<file path="src/rtl/fetch_unit_squash_pkg.sv">
// Shared fetch definitions: reset PC, sequence-number width and instruction size.
package fetch_unit_squash_pkg;
    localparam logic [31:0] RST_ADDR     = 32'h200;
    localparam int          SEQ_NUM_BITS = 5;
    localparam int          INST_BYTES   = 4;
endpackage

</file>
<file path="src/rtl/fetch_unit_squash_if.sv">
// Fetch-stage channels: I-mem request/response, F->D instruction, and squash from decode.
interface fetch_unit_squash_if
    import fetch_unit_squash_pkg::*;
#(
    parameter int p_seq_num_bits = SEQ_NUM_BITS
);
    logic                      mem_req_val;
    logic                      mem_req_rdy;
    logic [31:0]               mem_req_addr;
    logic                      mem_resp_val;
    logic                      mem_resp_rdy;
    logic [31:0]               mem_resp_data;
    logic                      F_val;
    logic                      F_rdy;
    logic [31:0]               F_inst;
    logic [31:0]               F_pc;
    logic [p_seq_num_bits-1:0] F_seq_num;
    logic                      squash_val;
    logic [31:0]               squash_target;
    logic [p_seq_num_bits-1:0] squash_seq_num;

    // master is the fetch unit, slave is the memory/decode environment
    modport master (
        output mem_req_val, mem_req_addr, mem_resp_rdy, F_val, F_inst, F_pc, F_seq_num,
        input  mem_req_rdy, mem_resp_val, mem_resp_data, F_rdy,
               squash_val, squash_target, squash_seq_num
    );
    modport slave (
        input  mem_req_val, mem_req_addr, mem_resp_rdy, F_val, F_inst, F_pc, F_seq_num,
        output mem_req_rdy, mem_resp_val, mem_resp_data, F_rdy,
               squash_val, squash_target, squash_seq_num
    );
endinterface

</file>
<file path="src/rtl/fetch_unit_squash_pc_queue.sv">
// In-order FIFO of issued fetch PCs; head is the PC of the oldest outstanding request.
// Zero-latency head, no internal backpressure: caller never pushes when full or pops when empty.
module fetch_pc_queue #(
    parameter int p_depth = 2,
    parameter int p_width = 32
) (
    input  logic               clk,
    input  logic               rst,
    input  logic               push,
    input  logic [p_width-1:0] push_dat,
    input  logic               pop,
    output logic [p_width-1:0] head_dat,
    output logic               full,
    output logic               empty
);
    localparam int PTR_W = (p_depth > 1) ? $clog2(p_depth) : 1;
    localparam int CNT_W = $clog2(p_depth + 1);

    logic [p_width-1:0] mem [p_depth];
    logic [PTR_W-1:0]   wr_ptr;
    logic [PTR_W-1:0]   rd_ptr;
    logic [CNT_W-1:0]   count;

    function automatic logic [PTR_W-1:0] next_ptr(input logic [PTR_W-1:0] p);
        return (p == PTR_W'(p_depth - 1)) ? '0 : p + PTR_W'(1);
    endfunction

    always_ff @(posedge clk or posedge rst) begin
        if (rst) begin
            wr_ptr <= '0;
            rd_ptr <= '0;
            count  <= '0;
        end else begin
            if (push) wr_ptr <= next_ptr(wr_ptr);
            if (pop)  rd_ptr <= next_ptr(rd_ptr);
            count <= count + CNT_W'(push) - CNT_W'(pop);
        end
    end

    always_ff @(posedge clk) begin
        if (push) mem[wr_ptr] <= push_dat;
    end

    assign head_dat = mem[rd_ptr];
    assign full     = (count == CNT_W'(p_depth));
    assign empty    = (count == '0);
endmodule

</file>
<file path="src/rtl/fetch_unit_squash.sv">
// In-order fetch with squash redirect; responses pass combinationally to decode (0 cycles).
// Requests stop at p_max_in_flight outstanding; F_rdy backpressures memory except while draining stale responses.
module fetch_unit_squash
    import fetch_unit_squash_pkg::*;
#(
    parameter logic [31:0] p_rst_addr      = RST_ADDR,
    parameter int          p_seq_num_bits  = SEQ_NUM_BITS,
    parameter int          p_max_in_flight = 2
) (
    input  logic                clk,
    input  logic                rst,
    fetch_unit_squash_if.master io
);
    localparam int               CNT_W   = $clog2(p_max_in_flight + 1);
    localparam logic [CNT_W-1:0] MAX_CNT = CNT_W'(p_max_in_flight);

    logic [31:0]               pc;
    logic [CNT_W-1:0]          in_flight;
    logic [CNT_W-1:0]          drop_cnt;
    logic [p_seq_num_bits-1:0] seq;
    logic [31:0]               q_head;
    logic                      q_full;
    logic                      q_empty;
    logic                      fwd;
    logic                      req_xfer;
    logic                      resp_xfer;
    logic                      f_xfer;

    // Forward only when nothing stale is outstanding and no redirect is in progress
    always_comb begin
        fwd              = (drop_cnt == '0) && !io.squash_val;
        io.mem_req_val   = !rst && (in_flight < MAX_CNT) && !io.squash_val;
        io.mem_req_addr  = pc;
        io.F_val         = !rst && fwd && io.mem_resp_val;
        io.F_inst        = io.mem_resp_data;
        io.F_pc          = q_head;
        io.F_seq_num     = seq;
        io.mem_resp_rdy  = fwd ? io.F_rdy : 1'b1;
        req_xfer         = io.mem_req_val && io.mem_req_rdy;
        resp_xfer        = io.mem_resp_val && io.mem_resp_rdy;
        f_xfer           = io.F_val && io.F_rdy;
    end

    fetch_pc_queue #(
        .p_depth (p_max_in_flight),
        .p_width (32)
    ) u_pc_queue (
        .clk      (clk),
        .rst      (rst),
        .push     (req_xfer),
        .push_dat (pc),
        .pop      (resp_xfer),
        .head_dat (q_head),
        .full     (q_full),
        .empty    (q_empty)
    );

    always_ff @(posedge clk or posedge rst) begin
        if (rst) begin
            pc        <= p_rst_addr;
            in_flight <= '0;
            drop_cnt  <= '0;
            seq       <= '0;
        end else begin
            in_flight <= in_flight + CNT_W'(req_xfer) - CNT_W'(resp_xfer);
            if (io.squash_val) begin
                // Everything still outstanding after this cycle belongs to the old path
                pc       <= io.squash_target;
                seq      <= io.squash_seq_num + p_seq_num_bits'(1);
                drop_cnt <= in_flight - CNT_W'(resp_xfer);
            end else begin
                if (req_xfer) pc <= pc + 32'(INST_BYTES);
                if (f_xfer)   seq <= seq + p_seq_num_bits'(1);
                if (resp_xfer && (drop_cnt != '0)) drop_cnt <= drop_cnt - CNT_W'(1);
            end
        end
    end

    a_resp_needs_pending: assert property (@(posedge clk) disable iff (rst)
        io.mem_resp_val |-> !q_empty);
    a_no_push_when_full: assert property (@(posedge clk) disable iff (rst)
        req_xfer |-> !q_full);
endmodule

</file>
<file path="src/flat_wrapper.sv">
// flat-port wrapper written by rule: the top's interface ports become plain ports
module fetch_unit_squash_flat import fetch_unit_squash_pkg::*;
#(
    parameter logic [31:0] p_rst_addr      = RST_ADDR,
    parameter int          p_seq_num_bits  = SEQ_NUM_BITS,
    parameter int          p_max_in_flight = 2
)
  (clk, rst, io_mem_req_val, io_mem_req_addr, io_mem_resp_rdy, io_F_val, io_F_inst, io_F_pc, io_F_seq_num, io_mem_req_rdy, io_mem_resp_val, io_mem_resp_data, io_F_rdy, io_squash_val, io_squash_target, io_squash_seq_num);
  fetch_unit_squash_if #(.p_seq_num_bits(p_seq_num_bits)) io_i ();
  input  logic clk;
  input  logic rst;
  output wire logic [$bits(io_i.mem_req_val)-1:0] io_mem_req_val;
  output wire logic [$bits(io_i.mem_req_addr)-1:0] io_mem_req_addr;
  output wire logic [$bits(io_i.mem_resp_rdy)-1:0] io_mem_resp_rdy;
  output wire logic [$bits(io_i.F_val)-1:0] io_F_val;
  output wire logic [$bits(io_i.F_inst)-1:0] io_F_inst;
  output wire logic [$bits(io_i.F_pc)-1:0] io_F_pc;
  output wire logic [$bits(io_i.F_seq_num)-1:0] io_F_seq_num;
  input wire logic [$bits(io_i.mem_req_rdy)-1:0] io_mem_req_rdy;
  input wire logic [$bits(io_i.mem_resp_val)-1:0] io_mem_resp_val;
  input wire logic [$bits(io_i.mem_resp_data)-1:0] io_mem_resp_data;
  input wire logic [$bits(io_i.F_rdy)-1:0] io_F_rdy;
  input wire logic [$bits(io_i.squash_val)-1:0] io_squash_val;
  input wire logic [$bits(io_i.squash_target)-1:0] io_squash_target;
  input wire logic [$bits(io_i.squash_seq_num)-1:0] io_squash_seq_num;
  assign io_mem_req_val = io_i.mem_req_val;
  assign io_mem_req_addr = io_i.mem_req_addr;
  assign io_mem_resp_rdy = io_i.mem_resp_rdy;
  assign io_F_val = io_i.F_val;
  assign io_F_inst = io_i.F_inst;
  assign io_F_pc = io_i.F_pc;
  assign io_F_seq_num = io_i.F_seq_num;
  assign io_i.mem_req_rdy = io_mem_req_rdy;
  assign io_i.mem_resp_val = io_mem_resp_val;
  assign io_i.mem_resp_data = io_mem_resp_data;
  assign io_i.F_rdy = io_F_rdy;
  assign io_i.squash_val = io_squash_val;
  assign io_i.squash_target = io_squash_target;
  assign io_i.squash_seq_num = io_squash_seq_num;
  fetch_unit_squash #(.p_rst_addr(p_rst_addr), .p_seq_num_bits(p_seq_num_bits), .p_max_in_flight(p_max_in_flight)) u_core (.clk(clk), .rst(rst), .io(io_i));
endmodule
</file>
<file path="config.mk">
export PLATFORM = asap7
export DESIGN_NAME = fetch_unit_squash_flat
export DESIGN_NICKNAME = d
export VERILOG_FILES = /design/src/rtl/fetch_unit_squash_pkg.sv /design/src/rtl/fetch_unit_squash_if.sv /design/src/rtl/fetch_unit_squash_pc_queue.sv /design/src/rtl/fetch_unit_squash.sv /design/src/flat_wrapper.sv
export SDC_FILE = /design/constraint.sdc
export NUM_CORES = 1
export LEC_CHECK = 0
export ABC_AREA = 1
export BUFFER_PORTS_ARGS = -buffer_cell BUFx2_ASAP7_75t_R
export CORE_UTILIZATION = 40
export CORNER = BC
export DETAILED_ROUTE_END_ITERATION = 10
export PLACE_DENSITY = 0.62
export SYNTH_ARGS = -nofsm -noshare
export SYNTH_HDL_FRONTEND = slang
export SYNTH_HIERARCHICAL = 1
export SYNTH_MINIMUM_KEEP_SIZE = 0
export SYNTH_SLANG_ARGS = --single-unit
</file>
<file path="constraint.sdc">
# times in ps, capacitances in fF
create_clock -name clk -period 500 [get_ports clk]
set_input_delay 150 -clock clk [delete_from_list [all_inputs] [get_ports clk]]
set_output_delay 150 -clock clk [all_outputs]
set_load 5 [all_outputs]
</file>
==> flow_metrics.tcl, run 1 <==
set metrics [dict create \
    rr_worst_depth 5 \
    startpoint_type "flop" \
    gp_congestion 0.560 \
    m3_wirelength_um 800 \
    ys_warn_count 34 \
    grt_usage_pct 7.74 \
    wl_per_cell_um 1.94 \
    vias_per_cell 6.47 \
    finalSetupViolations 0 \
    htree_levels 3 \
    grt_pass1_vias 5626 \
    critical_path_depth 4 \
    seqPwrFrac_pct 38.7 \
    fp.dieW_um 17.0 \
    post-route-period-util_pct 79.5 \
    internal_power_mw 0.998 \
    crit_chain "BUFx6f -> NOR2x1 -> AO21x1 -> BUFx2" \
    hold_depth 2 \
    max_stage_delay_ps 97 \
    slew_headroom_pct 59.0 \
    clkLatencyLatePin_ps 51 \
    finalSetupTns_ps 0 \
    hold_path_class "reg -> reg" \
    clockRootBuffer "BUFx4" \
    synth_cells 706 \
    power_frac_clock_pct 13.3 \
    cp.required_ps 350 \
    cts_buffers 9 \
    area_delta_synth_final_pct 11.6 \
    rsz0062_at_grt "no" \
    max_freq_mhz 2510 \
    wirelength_mm 1.81 \
    hold_viol 0 \
    cts_hold_buffers 0 \
    start_util_pct 40.5 \
    worstSetupPathType "reg -> out" \
    ant_nets 0 \
    worst_pin_slew_ps 131 \
    drive_above_1_share_pct 27.0 \
    die_area_um2 289 \
    clock_sinks 107 \
    total_power_mw 1.67 \
    crit_family "flip-flops" \
    hpwl_mm 1.39 \
    slowest_stage "DFFASRHQNx1" \
    cp_max_fo 28 \
    grt_pass1_wl_mm 2.83 \
    wirelength_m2_um 797 \
    rows 55 \
    port_buffers 114 \
    leakagePower_nw 51.7 \
    p_comb_share_pct 48.1 \
    avgSynthCellArea_um2 0.127 \
    io_pins 179 \
    syn-cell-area_um2 89.9 \
    grt_max_degree 65 \
    power.density_mw_per_mm2 16600 \
    fin_nets 891 \
    fin_worst_skew_ps 4.19 \
    arrival_ps 248 \
    peakVddDrop_v 0.00464 \
    gr-total-overflow 0 \
    vias 6026 \
    drt_iter0_markers 68 \
    end_kind "output pin" \
    power_switching_mw 0.668 \
    core_area_um2 222 \
    drv_cap 0 \
    path_clk_slew_ps 23 \
    wl_m4_um 127 \
    drcViolationCount 0 \
    num_antenna_cells 0 \
    ctsResizeCount 0 \
    tritoncts "built" \
    cts_setup_buffers 0 \
    ctsLongestPathBuffers 2 \
    slew_violations 0 \
    post-route-min-period_ps 398 \
    drtPass1Iterations 3 \
    status "complete, no violations" \
    switching_share_pct 40.1 \
    chipHeight_um 17.0 \
    cp_num_buf_inv 2 \
]
[tightest hold or removal path, delay by kind of cell, from the launching register on]
family / cells / cell delay, ps
DFF: 1 / 41
AOI/OAI and AO/OA: 1 / 11
and+or+nand+nor: 1 / 7
[routing by layer]
layer	part of all wire [%]	vias up	GRT usage, %
M1	-	2382	-
M2	44	3233	19.0
M3	44	272	14.2
M4	7.0	133	2.63
M5	4.5	6	2.35
M6	0	0	0.0878
M7	0	-	0
[final timing paths]
path / slack (ps) / from / endpoint
hold / removal: 46 / u_core/u_pc_queue/mem[1][21]$_DFFE_PP_ / u_core/u_pc_queue/mem[1][21]$_DFFE_PP_
max in group asynchronous: 315 / rst / u_core/io.mem_req_addr[9]$_DFFE_PP1P_
hold reg to reg: 46 / u_core/u_pc_queue/mem[1][21]$_DFFE_PP_ / u_core/u_pc_queue/mem[1][21]$_DFFE_PP_
setup reg to reg: 244 / u_core/in_flight[1]$_DFF_PP0_ / u_core/u_pc_queue/mem[0][28]$_DFFE_PP_
min in group asynchronous: 100 / rst / u_core/u_pc_queue/rd_ptr$_DFFE_PP0P_
setup / recovery: 102 / u_core/u_pc_queue/rd_ptr$_DFFE_PP0P_ / io_F_pc[23]
[through the flow]
| stage | worst slack (ps) | instances | hold slack (ps) | area [um^2] | utilization [%] |
|---|---|---|---|---|---|
| 2_1_floorplan | 59.9 | 747 | 44.2 | 91.7 | - |
| 3_3_place_gp | 105 | 915 | 45.4 | 97.9 | 44.1 |
| 3_5_place_dp | 102 | 915 | 45.3 | 97.9 | 44.1 |
| 4_1_cts | 99.4 | 931 | 46.0 | 100 | 45.2 |
| 5_1_grt | 90.7 | 931 | 47.3 | 100 | 45.2 |
| 6_report | 102 | 931 | 46.0 | 100 | 45.2 |
[state kept, by name, indices dropped and copies added, names as in the netlist]
signal	flops
u_core/in_flight	2
u_core/io.mem_req_addr	32
u_core/u_pc_queue/mem	64
u_core/u_pc_queue/wr_ptr	1
u_core/io.F_seq_num	5
u_core/drop_cnt	2
u_core/u_pc_queue/rd_ptr	1
[final cells by class]
type / count / area, um^2
fill: 1246 / 122
multi-input combinational: 444 / 44.8
sequential: 107 / 35.0
timing repair buffer: 123 / 9.16
inverter: 88 / 3.89
tap: 110 / 3.21
tie: 43 / 1.88
clock buffer: 12 / 1.87
clock inverter: 4 / 0.554
[power groups by stage]
stage          Sequential [mW]  Clock, mW  Combinational [mW]
3_3_place_gp             0.658          0               0.803
4_1_cts                  0.645      0.223               0.808
2_1_floorplan            0.637          0               0.686
3_5_place_dp             0.657          0               0.806
5_1_grt                  0.654      0.232               0.838
6_report                 0.644      0.221               0.801
[cell usage in the layout, fill, tap and decap left out]
cell type     count
NOR2x1          119
BUFx2           115
INVx1            86
AO21x1           82
NAND2x1          77
DFFHQNx1         64
DFFASRHQNx1      43
TIEHIx1          43
OAI21x1          40
OA21x2           37
AOI22x1          28
XOR2x2           19
AND2x2           15
BUFx4             9
BUFx3             8
NAND3x1           5
AOI21x1           4
AND3x1            4
INVx3             3
NAND2x2           3
XNOR2x2           3
BUFx24            2
CKINVDCx5p33      1
INVx4             1
NOR2x2            1
INVx2             1
AND4x2            1
NOR3x1            1
AND3x2            1
OAI22x1           1
AO221x1           1
OR4x1             1
OR2x6             1
BUFx6f            1
Note: power is estimated with default switching activity, not from simulation.
==> run 2: changes to the inputs <==
--- a/config.mk
+++ b/config.mk
@@ -10,7 +10,7 @@
 export CORE_UTILIZATION = 40
 export CORNER = BC
 export DETAILED_ROUTE_END_ITERATION = 10
-export PLACE_DENSITY = 0.62
+export PLACE_DENSITY = 0.64
 export SYNTH_ARGS = -nofsm -noshare
 export SYNTH_HDL_FRONTEND = slang
 export SYNTH_HIERARCHICAL = 1
==> constraint.sdc (replaced) <==
# times in ps, capacitances in fF
create_clock -name clk -period 361 [get_ports clk]
set_input_delay 108.3 -clock clk [delete_from_list [all_inputs] [get_ports clk]]
set_output_delay 108.3 -clock clk [all_outputs]
set_load 5 [all_outputs]
==> flow_metrics.tcl, run 2 (same netlist as run 1, synthesis figures left out) <==
set metrics [dict create \
    slew_headroom_pct 59.7 \
    path_clk_slew_ps 23 \
    post-route-period-util_pct 90.1 \
    io_pins 179 \
    power.density_mw_per_mm2 22300 \
    fin_worst_skew_ps 4.24 \
    status "complete, no violations" \
    layout_setup_ws_ps 35.8 \
    crit_family "buffers and inverters" \
    die_area_um2 289 \
    start_util_pct 40.5 \
    slowest_stage "BUFx3" \
    area_delta_synth_final_pct 11.8 \
    rr_worst_depth 4 \
    drt_iter0_markers 126 \
    end_kind "output pin" \
    placed_cells 918 \
    grt_pass1_vias 5708 \
    cp.required_ps 253 \
    drtPass1Iterations 4 \
    slew_violations 0 \
    startpoint_type "flop" \
    num_antenna_cells 0 \
    cts_buffers 9 \
    r2r_end "u_core/io.mem_req_addr[18]$_DFFE_PP0P_" \
    core_area_um2 222 \
    fp.dieW_um 17.0 \
    arrival_ps 217 \
    clkLatencyLatePin_ps 51 \
    hold_viol 0 \
    post-route-min-period_ps 325 \
    finalSetupViolations 0 \
    cp_max_fo 45 \
    crit_chain "BUFx3 -> NOR2x1 -> AO21x1 -> BUFx2" \
    ant_nets 0 \
    ctsResizeCount 0 \
    instances_no_fill 933 \
    chipHeight_um 17.0 \
    hpwl_mm 1.38 \
    grt_pass1_wl_mm 2.77 \
    finalInstanceArea_um2 101 \
    worst_r2r_startpoint "u_core/in_flight[1]$_DFF_PP0_" \
    drive_above_1_share_pct 27.3 \
    peakVddDrop_v 0.00582 \
    gr-total-overflow 0 \
    port_buffers 114 \
    place_ws_ps 35.1 \
    holdCritStartpoint "u_core/u_pc_queue/mem[1][0]$_DFFE_PP_" \
    htree_levels 3 \
    cts_hold_buffers 0 \
    leakagePower_nw 51.5 \
    fill_cells 1254 \
    multiInputGateArea_um2 44.8 \
    cts_setup_buffers 0 \
    seq_area_um2 35.0 \
    drcViolationCount 0 \
    final_cell_mix "NOR2x1 (119), BUFx2 (114), INVx1 (85), AO21x1 (82), NAND2x1 (77)" \
    gp_congestion 0.562 \
    drv_cap 0 \
    hold_end "u_core/u_pc_queue/mem[1][0]$_DFFE_PP_" \
    hold_path_class "reg -> reg" \
    hold_depth 2 \
    finalSetupTns_ps 0 \
    vias_per_cell 6.37 \
    grt_max_degree 65 \
    worstSetupPathType "reg -> out" \
    rows 55 \
    clockRootBuffer "BUFx4" \
    wirelength_mm 1.78 \
    wl_per_cell_um 1.91 \
    cp_num_buf_inv 2 \
    rsz0062_at_grt "no" \
    vias 5946 \
    worst_pin_slew_ps 129 \
    placed_area_um2 98.3 \
    ctsLongestPathBuffers 2 \
    layout_commonest_cell "NOR2x1" \
    clock_sinks 107 \
    max_stage_delay_ps 47 \
    max_freq_mhz 3070 \
    tritoncts "built" \
    grt_usage_pct 7.58 \
    r2r_setup_slack_ps 146 \
    largest_reg_flops 64 \
    regMostFlops "u_core/u_pc_queue/mem" \
    fin_nets 894 \
]
[run 2: layout make-up]
| cell class | count | share of cell area [%] |
|---|---|---|
| Sequential cell | 107 | 34.8 |
| Inverter | 88 | 3.89 |
| Timing Repair Buffer | 126 | 9.49 |
| Clock inverter | 5 | 1.16 |
| Multi-Input combinational cell | 444 | 44.6 |
| Tie cell | 43 | 1.87 |
| Tap cell | 110 | 3.19 |
| Clock buffer | 10 | 1.03 |
[run 2: how the worst max path moves through the flow]
stage	startpoint	slack [ps]	to	cells after the start
finish	u_core/u_pc_queue/rd_ptr$_DFFE_PP0P_	36	io_F_pc[21]	4
CTS	u_core/u_pc_queue/rd_ptr$_DFFE_PP0P_	37	io_F_pc[18]	4
detailed placement	io_squash_val	35	u_core/io.mem_req_addr[15]$_DFFE_PP0P_	6
floorplan	rst	31	u_core/u_pc_queue/mem[1][6]$_DFFE_PP_	9
global placement	io_squash_val	36	u_core/io.mem_req_addr[18]$_DFFE_PP0P_	6
global route	u_core/u_pc_queue/rd_ptr$_DFFE_PP0P_	25	io_F_pc[22]	4
[run 2: worst reg2reg max path: cells and delay by family, from the launching register on]
| kind | cells | stage delay (ps) |
|---|---|---|
| AND/OR/NAND/NOR | 1 | 44 |
| flip-flops | 1 | 48 |
| buffers and inverters | 2 | 95 |
| AO/OA/AOI/OAI | 1 | 17 |
[run 2: routing by layer]
| layer | vias to the layer above | wire length [um] | track usage, % |
|---|---|---|---|
| M7 | - | 0 | 0 |
| M6 | 0 | 0 | 0.154 |
| M5 | 10 | 98 | 2.95 |
| M4 | 139 | 119 | 2.05 |
| M3 | 245 | 777 | 13.9 |
| M2 | 3165 | 783 | 18.4 |
| M1 | 2387 | - | - |
[run 2: power breakdown]
group          internal, mW  switching, mW  leakage (nW)
logic                 0.509          0.613          35.8
clock network        0.0799          0.167          1.21
registers             0.728          0.148          14.5
total                  1.32          0.928          51.5
[run 2: metrics by stage]
step                      utilization (%)  hold WS, ps  power (mW)
after floorplan                         -         44.2        1.83
after global placement               44.3         45.3        2.02
after detailed placement             44.3         45.4        2.02
after CTS                            45.3         46.3        2.26
after global routing                 45.3         46.9        2.32
final                                45.3         46.0        2.24
==> run 3: changes to the inputs <==
--- a/config.mk
+++ b/config.mk
@@ -7,10 +7,11 @@
 export LEC_CHECK = 0
 export ABC_AREA = 1
 export BUFFER_PORTS_ARGS = -buffer_cell BUFx2_ASAP7_75t_R
-export CORE_UTILIZATION = 40
+export CORE_MARGIN = 1.5
+export CORE_UTILIZATION = 50
 export CORNER = BC
 export DETAILED_ROUTE_END_ITERATION = 10
-export PLACE_DENSITY = 0.64
+export PLACE_DENSITY = 0.77
 export SYNTH_ARGS = -nofsm -noshare
 export SYNTH_HDL_FRONTEND = slang
 export SYNTH_HIERARCHICAL = 1
==> flow_metrics.tcl, run 3 (same netlist as run 1, synthesis figures left out) <==
set metrics [dict create \
    hold_viol 0 \
    vias 6029 \
    grt_usage_pct 8.00 \
    area_delta_synth_final_pct 10.7 \
    max_freq_mhz 3110 \
    rsz0062_at_grt "no" \
    clock_sinks 107 \
    slowest_stage "DFFASRHQNx1" \
    drive_above_1_share_pct 27.2 \
    gr-total-overflow 0 \
    cts_hold_buffers 0 \
    ant_nets 0 \
    crit_family "buffers and inverters" \
    total_power_mw 2.26 \
    r2r_setup_slack_ps 152 \
    finalInstanceArea_um2 99.6 \
    p_comb_share_pct 49.8 \
    gp_congestion 0.552 \
    status "complete, no violations" \
    fin_nets 893 \
    cp_num_buf_inv 2 \
    hold_path_class "reg -> reg" \
    post-route-period-util_pct 89.1 \
    layout_commonest_cell "NOR2x1" \
    cts_buffers 9 \
    htree_levels 3 \
    power_switching_mw 0.919 \
    wl_per_cell_um 1.93 \
    clkLatencyLatePin_ps 52 \
    fin_worst_skew_ps 5.23 \
    leakagePower_nw 51.6 \
    finalSetupViolations 0 \
    end_kind "output pin" \
    clockRootBuffer "BUFx4" \
    slew_violations 0 \
    drcViolationCount 0 \
    worstSetupPathType "reg -> out" \
    fill_cells 1019 \
    regMostFlops "u_core/u_pc_queue/mem" \
    arrival_ps 213 \
    hpwl_mm 1.40 \
    startpoint_type "flop" \
    cp.required_ps 253 \
    critical_path_depth 4 \
    cp_max_fo 40 \
    rr_worst_depth 6 \
    drt_iter0_markers 132 \
    grt_max_degree 65 \
    peakVddDrop_v 0.00514 \
    placed_area_um2 97.9 \
    num_antenna_cells 0 \
    tritoncts "built" \
    ctsResizeCount 0 \
    finalSetupTns_ps 0 \
    max_stage_delay_ps 45 \
    port_buffers 114 \
    fp.dieW_um 16.4 \
    seq_area_um2 35.0 \
    grt_pass1_vias 5507 \
    start_util_pct 50.8 \
    die_area_um2 269 \
    internal_power_mw 1.34 \
    switching_share_pct 40.7 \
    hold_depth 2 \
    crit_chain "BUFx3 -> NOR2x1 -> AO21x1 -> BUFx2" \
    multiInputGateArea_um2 44.8 \
    drv_cap 0 \
    power.density_mw_per_mm2 22700 \
    io_pins 179 \
    final_cell_mix "NOR2x1 (119), BUFx2 (114), INVx1 (85), AO21x1 (82), NAND2x1 (77)" \
    power_frac_clock_pct 11.3 \
    core_area_um2 177 \
    chipHeight_um 16.4 \
    largest_reg_flops 64 \
    grt_pass1_wl_mm 2.74 \
    cts_setup_buffers 0 \
    drtPass1Iterations 4 \
    path_clk_slew_ps 22 \
    seqPwrFrac_pct 38.9 \
    slew_headroom_pct 64.6 \
    rows 49 \
    post-route-min-period_ps 322 \
    wirelength_mm 1.78 \
    worst_pin_slew_ps 113 \
    ctsLongestPathBuffers 2 \
    vias_per_cell 6.56 \
]
## run 3: metrics by stage
step	setup slack [ps]	utilization [%]	std cells	hold WS [ps]
after global placement	59.9	55.3	905	45.4
after CTS	43.3	56.2	919	45.9
after floorplan	31.0	-	747	44.2
after global routing	34.7	56.2	919	47.2
after detailed placement	57.8	55.3	905	45.3
final	39.5	56.2	919	46.0
## run 3: metal layers
| metal | routed length, um | track usage (%) | vias up |
|---|---|---|---|
| M7 | 0 | 0 | - |
| M6 | 2 | 0.165 | 0 |
| M5 | 106 | 3.27 | 12 |
| M4 | 147 | 2.60 | 123 |
| M3 | 795 | 15.0 | 308 |
| M2 | 723 | 18.2 | 3202 |
| M1 | - | - | 2384 |
## run 3: worst paths after layout
kind / start / end
worst min register to register: u_core/u_pc_queue/mem[1][2]$_DFFE_PP_ / u_core/u_pc_queue/mem[1][2]$_DFFE_PP_
min in group asynchronous: rst / u_core/u_pc_queue/rd_ptr$_DFFE_PP0P_
worst max-delay path: u_core/u_pc_queue/rd_ptr$_DFFE_PP0P_ / io_F_pc[22]
worst max register to register: u_core/io.mem_req_addr[2]$_DFFE_PP0P_ / u_core/io.mem_req_addr[18]$_DFFE_PP0P_
max in group asynchronous: rst / u_core/io.mem_req_addr[9]$_DFFE_PP1P_
worst min-delay path: u_core/u_pc_queue/mem[1][2]$_DFFE_PP_ / u_core/u_pc_queue/mem[1][2]$_DFFE_PP_
## run 3: layout make-up
type,count,area share (%)
clock buffer,10,1.36
clock inverter,4,0.337
inverter,88,3.92
multi-input combinational,444,45.0
sequential,107,35.1
tap,98,2.87
tie,43,1.89
timing repair buffer,125,9.49
## run 3: power groups by stage
stage | clock network (mW) | logic, mW | registers (mW)
finish | 0.256 | 1.12 | 0.879
global placement | 0 | 1.12 | 0.896
detailed placement | 0 | 1.13 | 0.896
CTS | 0.258 | 1.13 | 0.879
global route | 0.270 | 1.18 | 0.890
floorplan | 0 | 0.950 | 0.882
## run 3: worst register-to-register path, stage delays in order (launching register included)
cell	delay, ps
DFFASRHQNx1	55
NOR2x2	23
NAND2x2	21
NOR2x1	27
NAND2x1	33
XOR2x2	29
OAI21x1	9
